File: config.mk
export PLATFORM = ihp-sg13g2
export DESIGN_NAME = memory_arbiter
export DESIGN_NICKNAME = d
export VERILOG_FILES = /design/src/rtl/memory_arbiter.sv
export SDC_FILE = /design/constraint.sdc
export NUM_CORES = 1
export LEC_CHECK = 0
export BUFFER_PORTS_ARGS = -buffer_cell sg13g2_buf_4
export CAP_MARGIN = 20
export CORE_ASPECT_RATIO = 1.4
export CORE_MARGIN = 24
export CORE_UTILIZATION = 38
export CTS_BUF_LIST = sg13g2_buf_4
export DETAILED_ROUTE_END_ITERATION = 10
export GPL_ROUTABILITY_DRIVEN = 1
export PLACE_DENSITY = 0.67
export SETUP_SLACK_MARGIN = 0.3
export SLEW_MARGIN = 15
export SYNTH_ARGS = -nofsm -noshare
export SYNTH_HDL_FRONTEND = slang
export SYNTH_SLANG_ARGS = --single-unit
File: constraint.sdc
create_clock -name CLK -period 1.05 [get_ports CLK]
set_input_delay 0 -clock CLK [delete_from_list [all_inputs] [get_ports CLK]]
set_output_delay 0 -clock CLK [all_outputs]
set_load 0.01 [all_outputs]
File: src/rtl/memory_arbiter.sv
`timescale 1ns/1ps
// Arbitrates the shared block memory between the instruction cache (read-only)
// and the data cache (read/write), one grant at a time, always via IDLE.
//
// state   | meaning
// IDLE    | no grant; memory strobes low, busywaits mirror the requests
// GRANT_D | data cache owns the memory port until its transaction completes
// GRANT_I | instruction cache owns the memory port until its transaction completes
module memory_arbiter #(
  parameter int ADDR_WIDTH  = 28,
  parameter int BLOCK_WIDTH = 128,
  parameter bit ROUND_ROBIN = 1'b1
) (
  input  logic                   CLK,
  input  logic                   RESET,
  input  logic                   D_MEM_READ,
  input  logic                   D_MEM_WRITE,
  input  logic [ADDR_WIDTH-1:0]  D_MEM_ADDRESS,
  input  logic [BLOCK_WIDTH-1:0] D_MEM_WRITEDATA,
  output logic [BLOCK_WIDTH-1:0] D_MEM_READDATA,
  output logic                   D_MEM_BUSYWAIT,
  input  logic                   I_MEM_READ,
  input  logic [ADDR_WIDTH-1:0]  I_MEM_ADDRESS,
  output logic [BLOCK_WIDTH-1:0] I_MEM_READDATA,
  output logic                   I_MEM_BUSYWAIT,
  output logic                   MEM_READ,
  output logic                   MEM_WRITE,
  output logic [ADDR_WIDTH-1:0]  MEM_ADDRESS,
  output logic [BLOCK_WIDTH-1:0] MEM_WRITEDATA,
  input  logic [BLOCK_WIDTH-1:0] MEM_READDATA,
  input  logic                   MEM_BUSYWAIT
);

  typedef enum logic [1:0] {IDLE, GRANT_D, GRANT_I} state_t;

  state_t                 state_q, state_d;
  logic                   started_q, started_d;
  logic                   last_q, last_d;
  logic                   rd_q, rd_d;
  logic                   wr_q, wr_d;
  logic [BLOCK_WIDTH-1:0] d_rdata_q, d_rdata_d;
  logic [BLOCK_WIDTH-1:0] i_rdata_q, i_rdata_d;

  logic d_req, i_req, complete, d_wins;

  assign d_req    = D_MEM_READ | D_MEM_WRITE;
  assign i_req    = I_MEM_READ;
  assign complete = started_q & ~MEM_BUSYWAIT;
  // On a tie, D wins unless round-robin is on and D had the previous grant.
  assign d_wins   = d_req & (~i_req | ~ROUND_ROBIN | ~last_q);

  always_ff @(posedge CLK) begin
    if (RESET) begin
      state_q   <= IDLE;
      started_q <= 1'b0;
      last_q    <= 1'b0;
      rd_q      <= 1'b0;
      wr_q      <= 1'b0;
      d_rdata_q <= '0;
      i_rdata_q <= '0;
    end else begin
      state_q   <= state_d;
      started_q <= started_d;
      last_q    <= last_d;
      rd_q      <= rd_d;
      wr_q      <= wr_d;
      d_rdata_q <= d_rdata_d;
      i_rdata_q <= i_rdata_d;
    end
  end

  always_comb begin
    state_d        = state_q;
    started_d      = started_q;
    last_d         = last_q;
    rd_d           = rd_q;
    wr_d           = wr_q;
    d_rdata_d      = d_rdata_q;
    i_rdata_d      = i_rdata_q;
    MEM_READ       = 1'b0;
    MEM_WRITE      = 1'b0;
    MEM_ADDRESS    = '0;
    MEM_WRITEDATA  = '0;
    D_MEM_READDATA = d_rdata_q;
    I_MEM_READDATA = i_rdata_q;
    D_MEM_BUSYWAIT = d_req;
    I_MEM_BUSYWAIT = i_req;

    case (state_q)
      IDLE: begin
        if (d_wins) begin
          state_d   = GRANT_D;
          started_d = 1'b0;
          last_d    = 1'b1;
        end else if (i_req) begin
          state_d   = GRANT_I;
          started_d = 1'b0;
          last_d    = 1'b0;
        end
      end

      GRANT_D: begin
        // Once memory has started, the strobes are replayed from the latched copy
        // so a late withdrawal cannot cut the transaction short.
        MEM_READ       = started_q ? rd_q : D_MEM_READ;
        MEM_WRITE      = started_q ? wr_q : D_MEM_WRITE;
        MEM_ADDRESS    = D_MEM_ADDRESS;
        MEM_WRITEDATA  = D_MEM_WRITEDATA;
        D_MEM_READDATA = MEM_READDATA;
        D_MEM_BUSYWAIT = started_q ? ~complete : d_req;
        if (!started_q) begin
          rd_d = D_MEM_READ;
          wr_d = D_MEM_WRITE;
        end
        if (MEM_BUSYWAIT) started_d = 1'b1;
        if (complete) begin
          d_rdata_d = MEM_READDATA;
          state_d   = IDLE;
        end else if (!started_q && !d_req) begin
          state_d = IDLE;
        end
      end

      GRANT_I: begin
        MEM_READ       = started_q ? rd_q : I_MEM_READ;
        MEM_ADDRESS    = I_MEM_ADDRESS;
        I_MEM_READDATA = MEM_READDATA;
        I_MEM_BUSYWAIT = started_q ? ~complete : i_req;
        if (!started_q) begin
          rd_d = I_MEM_READ;
          wr_d = 1'b0;
        end
        if (MEM_BUSYWAIT) started_d = 1'b1;
        if (complete) begin
          i_rdata_d = MEM_READDATA;
          state_d   = IDLE;
        end else if (!started_q && !i_req) begin
          state_d = IDLE;
        end
      end

      default: state_d = IDLE;
    endcase
  end

endmodule

* Word level (Yosys, flattened, before mapping)
Index checks and enable logic that the tools add are counted.
Operators by class: eq/ne operators 7, mux-type cells 28, bitwise gates (word level) 8, reductions and logical operators 16
Operator list (number):
- two-way mux 128 bit | 3
- one-hot mux 28 bit (2 select lines) | 1
- two-way mux 1 bit | 13
- two-way mux 2 bit | 6
- inequality test 3 bit (second input constant) | 3
- one-hot mux 1 bit (2 select lines) | 4
- AND reduction 2 bit | 4
- one-hot mux 2 bit (3 select lines) | 1
- AND reduction 3 bit | 2
- nonzero test 2 bit | 3
- NOT 1 bit | 4
- logical NOT 1 bit | 3
- bitwise AND 1 bit | 2
- equality test 2 x 1 -> 1 bit (second input constant) | 1
- equality test 2 bit (second input constant) | 1
- logical AND 1 bit | 2
- logical NOT 2 bit | 1
- inequality test 2 x 1 -> 1 bit (second input constant) | 1
- inequality test 2 bit (second input constant) | 1
- bitwise OR 1 bit | 2
- OR reduction 2 bit | 1
Storage, ports and cells: bits in registers 262, output and inout port bits 416

* Logic depth before layout (Yosys ltp)
Gate-level depths: netlist (run 1).
word-level depth 6, gate-level depth with buffers 9, mapped depth without buffers 4

* Worst setup path after synthesis (run 1)
OpenSTA, ideal clock, no wires.
path type register to register, from register state_q[0], to register i_rdata_q[68], setup time 0.128 ns, data arrival time 0.856 ns, data required time 0.922 ns, setup slack 0.066 ns, stages on the path, launching flop included 10, buffers on the path 5, period minus slack after synthesis 0.984 ns, path through dfrbpq_1 -> buf_8 -> nand2b_1 -> buf_4 -> nor2_2 -> buf_8 -> buf_16 -> buf_16 -> nand2_1 -> a21oi_2
Between the ends: cells in the longest elaborated chain, start to end 2
RTL lines:
- start, declared | RTL line 36 | state_t state_q, state_d;
- start signal, assigned | RTL line 62 | state_q <= state_d;
- equality test 2 bit | RTL line 89 | case (state_q)
- AND reduction 2 bit (no line)
- end signal, assigned | RTL line 68 | i_rdata_q <= i_rdata_d;
- end, declared | RTL line 42 | logic [BLOCK_WIDTH-1:0] i_rdata_q, i_rdata_d;
No other way between the ends. A chain may end at the register's enable or synchronous reset.

* Worst setup path in the final report (run 1)
from register state_q[1], to register d_rdata_q[6]
Between the ends: cells in the longest elaborated chain, start to end 2
RTL lines:
- equality test 2 x 1 -> 1 bit | RTL line 89
- AND reduction 2 bit (no line)
- end signal, assigned | RTL line 67 | d_rdata_q <= d_rdata_d;
- end, declared | RTL line 41 | logic [BLOCK_WIDTH-1:0] d_rdata_q, d_rdata_d;
No other way between the ends.

==> out/metrics.yaml, run 1 <==
setup_violations: 671
switching_power_mw: 6.02
dp.cells: 2775
grt_first_pass_wirelength_um: 151000
vias: 16900
yosysMostFrequentCell: "nand2_1"
synth_cell_type_count: 24
tap_cells: 0
die-area_um2: 108000
yosysTopAreaCellShare_pct: 42.9
metal2_length_um: 60100
hpwl_um: 86400
yosys_warnings: 1
final_hold_viol_count: 1
startpoint_type: "flip-flop"
worstHoldPathCells: 5
crit_slowest_cell: "dfrbpq_2"
clk_pin_slew_ps: 50
grt_max_degree: 9
antenna_found_initial: 0
netlist_area_um2: 29900
max_freq_ghz: 0.704
violations: "hold timing, setup timing"
wl_per_cell_um: 37.1
slew_headroom_pct: 90.8
groute.usage.overall_pct: 12.6
fin_nets: 3387
clk_path_buf_depth: 3
max_stage_delay_ps: 190
cts_root_buffer: "buf_4"
critPathTopFamily: "buffers and inverters"
holdWs_ps: -127
coreArea_um2: 78000
fin_crit_sh_pct: 135
clk_latency_ps: 420
syn-mean-instance-area_um2: 18.0
instances_no_fill: 3097
finClkSkew_ps: 10.2
hold_class: "primary input to flip-flop"
grt.overflow.total: 0
path_cells: "buf_2, nor2b_2, buf_1, buf_1, buf_1, buf_1, buf_2, nand2_2, buf_8, buf_16, buf_1, buf_16, nand2_1, a21oi_2"
io_pins: 734
worstReg2RegStart: "state_q[1]"
grt_setup_unrepaired: "true"
yosysSeqAreaShare_pct: 42.9
cts_tree: "done"
fin_crit_ps: 1420
required_ps: 1340
arrival_ps: 1710
wl_metal4_um: 4750
start_util_pct: 38.4
seqPwrFrac_pct: 49.1
rows: 87
maxCapViolations: 0
setup_tns_ps: -159910
clkSinkCount: 262
leakagePower_nw: 2170
ff2ff_path_depth: 14
path_common_cell: "buf_1"
crit_fanout: 8
antenna_left: 0
critPathBufInv: 10
p_int_mw: 21.7
r2r_setup_slack_ps: -370
synth-seq-cells: 262
antennaDiodeCount: 0
die-height_um: 380
status: "complete, but fails checks"
h-tree-depth: 3
io_buffer_count: 733
firstDrtPassIters: 5
min_from: "D_MEM_WRITE"
worst_setup_path_end_kind: "flip-flop"
numCtsBuffers: 53
layout-drive-gt1-share_pct: 56.2
slew_viol_final: 0
yosys-top-cells-count: "nand2_1 (415), dfrbpq_1 (262), mux2_1 (257)"
grt_pass1_vias: 17200
drt_iter0_drc: 978
syn2layout_area_growth_pct: 88.1
worst_slack_ps: -370
ir_drop_uv: 7810
worstSetupPathType: "flip-flop to flip-flop"
tightest_slew_ps: 230
syn_inst: 1666
r2r-end: "d_rdata_q[6]"
drv_fanout: 0
gp_congestion: 0.769
drc: 0
fp.dieW_um: 285
wl_metal3_um: 49900
power_frac_comb_pct: 34.2
synthFlopType: "dfrbpq_1"
cts-hold-fix-buffers: 133
switching_share_pct: 21.7
yosys-top-cells-area: "dfrbpq_1 (43%), mux2_1 (16%), nand2_1 (10%)"
clkPwrFrac_pct: 16.7
vias_per_cell: 5.46
cellPowerDensity_nw_per_um2: 493
synth_area_leader_cell: "dfrbpq_1"
drt_wl_total_um: 115000
hold-path-endpoint: "wr_q"
-- cell type report --
type / instances / area [um^2]
Timing Repair Buffer: 1231 / 25100
Fill cell: 3007 / 21700
Multi-Input combinational cell: 1230 / 15300
Sequential cell: 262 / 12800
Tie cell: 262 / 1900
Clock buffer: 57 / 827
Inverter: 29 / 171
Clock inverter: 26 / 158
-- flip-flops by register name, summed over array words and instances, names as in the netlist --
name	count
d_rdata_q	128
state_q	2
rd_q	1
last_q	1
started_q	1
i_rdata_q	128
wr_q	1
-- power by group through the flow --
stage / Clock, mW / Combinational, mW / Sequential, mW
final: 4.64 / 9.50 / 13.6
after global routing: 5.09 / 9.84 / 13.6
after CTS: 4.67 / 8.29 / 13.6
after detailed placement: 0 / 5.83 / 13.8
after global placement: 0 / 5.79 / 13.8
after floorplan: 0 / 2.80 / 13.8
-- layout by cell type (no fill, tap or decap) --
cell type        n
a21oi_1         30
a21oi_2        236
a221oi_1         2
a22oi_1         29
and2_1          87
and2_2          42
buf_1           78
buf_16         153
buf_2           40
buf_4          546
buf_8          338
dfrbpq_1       260
dfrbpq_2         2
dlygate4sd3_1  133
inv_1           39
inv_2           16
mux2_1         248
mux2_2           9
nand2_1        164
nand2_2        354
nand2b_1         8
nand3_1          2
nor2_1           5
nor2_2           3
nor2b_1          3
nor2b_2          2
nor3_1           1
o21ai_1          5
tiehi          262
-- worst max path at each step --
stage	startpoint	endpoint	slack (ps)	cells after the start
after floorplan	state_q[0]	i_rdata_q[68]	80	9
after global placement	state_q[1]	D_MEM_READDATA[65]	-30	6
after detailed placement	state_q[0]	d_rdata_q[73]	-130	8
after CTS	state_q[1]	I_MEM_READDATA[65]	-350	6
after global routing	state_q[1]	I_MEM_READDATA[76]	-440	6
final	state_q[1]	d_rdata_q[6]	-370	14
-- stage by stage --
step / util (%) / total power, mW / cell area, um^2 / setup slack [ps]
2_1_floorplan: - / 16.6 / 32700 / 76.9
3_3_place_gp: 55.2 / 19.6 / 43000 / -32.9
3_5_place_dp: 55.2 / 19.6 / 43100 / -130
4_1_cts: 65.1 / 26.6 / 50700 / -351
5_1_grt: 72.2 / 28.6 / 56300 / -444
6_report: 72.2 / 27.8 / 56300 / -370
-- routing by layer --
metal / part of all wire, % / GRT usage [%]
Metal5: 0.030 / 0.0223
Metal4: 4.1 / 1.55
Metal3: 43 / 20.1
Metal2: 52 / 29.6
-- logic make-up (layout without fill, tap and decap cells) --
| kind of cell | after synthesis | count (layout) | share of synthesized area, % |
|---|---|---|---|
| simple gates | 671 | 671 | 18.5 |
| flops | 262 | 262 | 42.9 |
| mux | 257 | 257 | 15.6 |
| compound gates | 302 | 302 | 13.0 |
| buf+inv | 173 | 1343 | 10.0 |
| other cells | 1 | 262 | 0.0243 |
-- worst reg2reg max path: cells and delay by family, from the launching register on --
family | cells | stage delay (ps)
AND/OR/NAND/NOR | 3 | 210
buffers and inverters | 10 | 820
flip-flops | 1 | 190
AO/OA/AOI/OAI | 1 | 60
-- repair_timing --
item | in CTS | in global routing
endpoints found under the hold margin | 262 | 1
endpoints found under the setup margin | 678 | 678
setup buffers | 52 | 54
gates resized for setup | 398 | 646
pin swaps | 115 | 196
No activity file was read; power rests on OpenSTA's default activity.
==> inputs of run 2 (changes only) <==
- ABC_AREA: unset -> 1
- CORE_UTILIZATION: 38 -> 31
- PLACE_DENSITY: 0.67 -> unset
==> out/metrics.yaml, run 2 <==
max_freq_ghz: 0.629  # was 0.704 GHz
fin_crit_sh_pct: 151  # was 135%
coreArea_um2: 95300  # was 78000 um^2
yosysMostFrequentCell: "nor2_1"  # was nand2_1
slew_headroom_pct: 89.5  # was 90.8%
multi_input_area_um2: 16100  # was 15300 um^2
required_ps: 1350  # was 1340 ps
switching_power_mw: 7.28  # was 6.02 mW
cts_root_buffer: "buf_4"  # unchanged
h-tree-depth: 3  # unchanged
vias: 18700  # was 16900
seqPwrFrac_pct: 45.8  # was 49.1%
drv_fanout: 0  # unchanged
firstDrtPassIters: 5  # unchanged
worst_slack_ps: -539  # was -370 ps
worstReg2RegStart: "state_q[0]"  # was state_q[1]
setup_tns_ps: -201490  # was -159910 ps
wl_metal4_um: 2790  # was 4750 um
finish.utilization_pct: 60.9  # was 72.2%
total_power_mw: 29.9  # was 27.8 mW
setup_violations: 630  # was 671
tap_cells: 0  # unchanged
synth-seq-cells: 262  # unchanged
cellPowerDensity_nw_per_um2: 516  # was 493 nW/um^2
hold_class: "primary input to flip-flop"  # unchanged
yosys_warnings: 1  # unchanged
start_util_pct: 31.4  # was 38.4%
drt_iter0_drc: 1103  # was 978
cts-hold-fix-buffers: 135  # was 133
clk_pin_slew_ps: 50  # about the same
finClkSkew_ps: 26.7  # was 10.2 ps
syn2layout_area_growth_pct: 93.8  # was 88.1%
grt_setup_unrepaired: "true"  # unchanged
clk_latency_ps: 460  # was 420 ps
io_pins: 734  # unchanged
fp.dieW_um: 311  # was 285 um
arrival_ps: 1890  # was 1710 ps
top_regs: "d_rdata_q (128), i_rdata_q (128), state_q (2)"  # unchanged
yosysTopAreaCellShare_pct: 42.9  # about the same
p_int_mw: 22.6  # was 21.7 mW
antennaDiodeCount: 0  # unchanged
clk_path_buf_depth: 3  # unchanged
maxCapViolations: 0  # unchanged
crit_fanout: 7  # was 8
switching_share_pct: 24.3  # was 21.7%
worstHoldPathCells: 6  # was 5
die-area_um2: 129000  # was 108000 um^2
groute.usage.overall_pct: 11.5  # was 12.6%
final_common_cell: "buf_4"  # unchanged
fin_nets: 3808  # was 3387
drt_wl_total_um: 120000  # was 115000 um
min_from: "D_MEM_WRITE"  # unchanged
grt.overflow.total: 0  # unchanged
numCtsBuffers: 57  # was 53
final_hold_viol_count: 1  # unchanged
power_frac_comb_pct: 38.0  # was 34.2%
synth_area_leader_cell: "dfrbpq_1"  # unchanged
gp_congestion: 0.714  # was 0.769
hold-path-endpoint: "wr_q"  # unchanged
r2r_setup_slack_ps: -540  # was -370 ps
antenna_left: 0  # unchanged
synth_cell_type_count: 24  # unchanged
rows: 96  # was 87
yosysSeqAreaShare_pct: 42.9  # about the same
holdWs_ps: -27.4  # was -127 ps
antenna_found_initial: 0  # unchanged
drc: 0  # unchanged
tightest_slew_ps: 264  # was 230 ps
grt_first_pass_wirelength_um: 164000  # was 151000 um
ff2ff_path_depth: 17  # was 14
startpoint_type: "flip-flop"  # unchanged
die-height_um: 416  # was 380 um
worstSetupPathType: "flip-flop to flip-flop"  # unchanged
leakagePower_nw: 3100  # was 2170 nW
clkSinkCount: 262  # unchanged
wl_metal3_um: 56100  # was 49900 um
syn-mean-instance-area_um2: 14.6  # was 18.0 um^2
status: "complete, but fails checks"  # unchanged
fillers: 4505  # was 3007
slew_viol_final: 0  # unchanged
r2r-end: "d_rdata_q[4]"  # was d_rdata_q[6]
io_buffer_count: 733  # unchanged
vias_per_cell: 5.33  # was 5.46
yosys-top-cells-count: "nor2_1 (455), dfrbpq_1 (262), a21oi_1 (248)"  # was nand2_1 (415), dfrbpq_1 (262), mux2_1 (257)
synthFlopType: "dfrbpq_1"  # unchanged
ir_drop_uv: 10000  # was 7810 uV
cts_tree: "done"  # unchanged
clkPwrFrac_pct: 16.3  # was 16.7%
worst_setup_path_end_kind: "flip-flop"  # unchanged
fin_crit_ps: 1590  # was 1420 ps
syn_inst: 2056  # was 1666
violations: "hold timing, setup timing"  # unchanged
layout-drive-gt1-share_pct: 55.5  # was 56.2%
mostFrequentLayoutCells: "buf_4 (595), nor2_2 (375), buf_8 (303)"  # was buf_4 (546), nand2_2 (354), buf_8 (338)
grt_max_degree: 9  # unchanged
hpwl_um: 92600  # was 86400 um
wl_per_cell_um: 34.2  # was 37.1 um
netlist_area_um2: 29900  # about the same
yosys-top-cells-area: "dfrbpq_1 (43%), nor2_1 (11%), a21oi_1 (7.5%)"  # was dfrbpq_1 (43%), mux2_1 (16%), nand2_1 (10%)
metal2_length_um: 61300  # was 60100 um
grt_pass1_vias: 19300  # was 17200
seqCellArea_um2: 12800  # about the same
## run 2: logic make-up (layout without fill, tap and decap cells)
group	count (synthesis)	count (layout)	synth area share [%]
AND/OR/NAND/NOR	1054	1054	31.6
AO/OA/AOI/OAI	389	389	11.8
buffers and inverters	315	1516	11.6
other	1	262	0.0242
multiplexers	34	34	2.06
flip-flops	262	262	42.9
XOR/XNOR	1	1	0.0485
## run 2: final cells by class
type                       instances  area share, %
clock buffer                      57           1.43
tie                              262           3.28
timing repair buffer            1279           43.6
inverter                         150           1.54
clock inverter                    30          0.319
sequential                       262           22.1
multi-input combinational       1478           27.7
## run 2: how the worst max path moves through the flow
stage          startpoint            endpoint  slack [ps]  cells past startpoint
2_1_floorplan   started_q      i_rdata_q[100]          40                     11
3_3_place_gp   state_q[0]  D_MEM_READDATA[84]         -90                      9
3_5_place_dp   state_q[0]  MEM_WRITEDATA[120]        -230                     10
4_1_cts        state_q[0]       d_rdata_q[62]        -470                     17
5_1_grt        state_q[0]        d_rdata_q[4]        -670                     17
6_report       state_q[0]        d_rdata_q[4]        -540                     17
## run 2: stage by stage
step,std cells,instance area (um^2),hold WS (ps),setup slack (ps)
global placement,3206,43700,183,-89.9
finish,3518,58000,-27.4,-539
detailed placement,3209,43800,191,-228
CTS,3487,55900,-81.1,-473
floorplan,2317,32100,72.5,42.9
global route,3518,58000,-77.0,-666
## run 2: power by group through the flow
stage          registers (mW)  clock network, mW  logic, mW
6_report                 13.7               4.87       11.4
5_1_grt                  13.7               5.36       11.9
4_1_cts                  13.7               4.87       10.6
3_5_place_dp             13.9                  0       6.50
3_3_place_gp             13.9                  0       6.45
2_1_floorplan            13.9                  0       2.50
## run 2: timing repair
action,4_1_cts,5_1_grt
hold endpoints to repair,262,2
setup buffers,56,31
gates resized for setup,1020,255
setup endpoints to repair,678,678
pin swaps,50,55
## run 2: per-layer routing
metal   global-route usage [%]  vias up  part of all wire (%)
Metal4                   0.125        6                   2.3
Metal3                    19.5      460                    47
Metal1                       -     9430                     -
Metal2                    26.7     8849                    51
Metal5                  0.0947        -                  0.25
## run 2: critical path, cell delays in order, from the launching register on
cell and delay, ps:
dfrbpq_2 210, inv_4 30, nor2_2 90, buf_1 90, buf_1 60, buf_1 60, buf_1 70, buf_2 70
buf_1 60, buf_1 60, buf_1 70, nand2_2 100, buf_8 120, buf_16 90, buf_16 80, nor2_2 60
a21oi_2 30, nor2_1 110
==> inputs of run 3 (changes only) <==
- CTS_BUF_LIST: sg13g2_buf_4 -> sg13g2_buf_2
==> out/metrics.yaml, run 3 (synthesis results as in run 2) <==
status: "complete, but fails checks"  # unchanged
violations: "hold timing, fanout limit, setup timing"  # was hold timing, setup timing
required_ps: 1480  # was 1350 ps
syn2layout_area_growth_pct: 84.7  # was 93.8%
max_freq_ghz: 0.566  # was 0.629 GHz
final_hold_viol_count: 37  # was 1
drv_fanout: 1  # was 0
h-tree-depth: 4  # was 3
holdWs_ps: -383  # was -27.4 ps
drc: 0  # unchanged
antennaDiodeCount: 0  # unchanged
gp_congestion: 0.714  # unchanged
clk_pin_slew_ps: 60  # was 50 ps
worst_slack_ps: -716  # was -539 ps
grt_pass1_vias: 19200  # was 19300
critPathBufInv: 14  # was 12
vias: 19000  # was 18700
ir_drop_uv: 9740  # was 10000 uV
hold_class: "primary input to flip-flop"  # unchanged
coreArea_um2: 95300  # unchanged
setup.worst_path.start: "state_q[0]"  # unchanged
setup_violations: 618  # was 630
drt_iter0_drc: 989  # was 1103
path_cells: "inv_4, nor2_2, buf_1, buf_2, buf_1, buf_1, buf_1, buf_1, buf_1, buf_1, buf_1, buf_1, nand2_2, buf_8, buf_4, buf_1, nor2_2, a21oi_1, nor2_1"  # was inv_4, nor2_2, buf_1, buf_1, buf_1, buf_1, buf_2, buf_1, buf_1, buf_1, nand2_2, buf_8, buf_16, buf_16, nor2_2, a21oi_2, nor2_1
clkSinkCount: 262  # unchanged
clk_latency_ps: 570  # was 460 ps
fin_crit_sh_pct: 168  # was 151%
vias_per_cell: 5.25  # was 5.33
finClkSkew_ps: 38.1  # was 26.7 ps
top_regs: "d_rdata_q (128), i_rdata_q (128), state_q (2)"  # unchanged
wl_per_cell_um: 32.3  # was 34.2 um
finish.utilization_pct: 58.0  # was 60.9%
worstReg2RegStart: "state_q[0]"  # unchanged
arrival_ps: 2190  # was 1890 ps
io_buffer_count: 733  # unchanged
tap_cells: 0  # unchanged
antenna_left: 0  # unchanged
fin_nets: 3897  # was 3808
critPathTopFamily: "buffers and inverters"  # unchanged
final_common_cell: "buf_4"  # unchanged
worstSetupPathType: "flip-flop to flip-flop"  # unchanged
place_ws_ps: -228  # unchanged
tightest_slew_ps: 281  # was 264 ps
layout-drive-gt1-share_pct: 47.4  # was 55.5%
slew_headroom_pct: 88.8  # was 89.5%
die-height_um: 416  # unchanged
crit_slowest_cell: "dfrbpq_2"  # unchanged
start_util_pct: 31.4  # unchanged
min_from: "MEM_BUSYWAIT"  # was D_MEM_WRITE
grt.overflow.total: 0  # unchanged
maxCapViolations: 0  # unchanged
cellPowerDensity_nw_per_um2: 507  # was 516 nW/um^2
numCtsBuffers: 80  # was 57
worst_setup_path_end_kind: "flip-flop"  # unchanged
dp.cells: 3209  # unchanged
startpoint_type: "flip-flop"  # unchanged
instances_no_fill: 3614  # was 3518
hpwl_um: 92600  # unchanged
antenna_found_initial: 0  # unchanged
cts_root_buffer: "buf_2"  # was buf_4
groute.usage.overall_pct: 11.0  # was 11.5%
grt_max_degree: 17  # was 9
fp.dieW_um: 311  # unchanged
mostFrequentLayoutCells: "buf_4 (651), nor2_1 (307), nor2_2 (289)"  # was buf_4 (595), nor2_2 (375), buf_8 (303)
max_stage_delay_ps: 220  # was 210 ps
grt_first_pass_wirelength_um: 158000  # was 164000 um
die-area_um2: 129000  # unchanged
leakagePower_nw: 3130  # was 3100 nW
crit_fanout: 8  # was 7
path_common_cell: "buf_1"  # unchanged
cts_tree: "done"  # unchanged
fin_crit_ps: 1770  # was 1590 ps
drt_wl_total_um: 117000  # was 120000 um
slew_viol_final: 0  # unchanged
firstDrtPassIters: 4  # was 5
io_pins: 734  # unchanged
clk_path_buf_depth: 3  # unchanged
rows: 96  # unchanged
grt_setup_unrepaired: "true"  # unchanged
==> run 3: cell type report <==
cell class,instances,area [um^2]
Fill cell,4892,40000
Tie cell,262,1900
Clock buffer,81,735
Timing Repair Buffer,1345,23600
Sequential cell,262,12800
Clock inverter,36,214
Inverter,150,876
Multi-Input combinational cell,1478,15100
==> run 3: path summary, 6_finish.rpt <==
check	end	slack [ps]	depth (start not counted)
worst max-delay path	d_rdata_q[14]	-720	19
worst min-delay path	started_q	-380	3
worst max register to register	d_rdata_q[14]	-720	19
worst min register to register	d_rdata_q[124]	310	2
==> run 3: per-stage QoR <==
stage	total power, mW	setup TNS, ps	area [um^2]
2_1_floorplan	16.4	0	32100
3_3_place_gp	20.3	-726	43700
3_5_place_dp	20.4	-5390	43800
4_1_cts	26.6	-285480	50600
5_1_grt	29.0	-397430	55300
6_report	28.1	-296470	55300
==> run 3: what timing repair did <==
item	CTS	global route
resized for setup	382	409
pin swaps	9	35
endpoints found under the setup margin	678	678
hold endpoints to repair	262	210
setup buffers	27	24
hold buffers	167	70
==> run 3: report_power, final <==
| group | internal [mW] | switching, mW |
|---|---|---|
| clock network | 1.64 | 2.79 |
| logic | 5.93 | 4.04 |
| registers | 13.6 | 0.0599 |
| total | 21.2 | 6.89 |
==> run 3: routing by layer <==
metal / vias up / routed length, um / track usage (%)
Metal5: - / 244 / 0.0894
Metal4: 8 / 2460 / 0.122
Metal3: 401 / 55900 / 19.5
Metal2: 9002 / 58000 / 24.6
Metal1: 9572 / - / -
==> run 3: tightest hold or removal path: stages <==
cell,delay (ps)
buf_4,60
nand2_1,40
a21oi_1,60
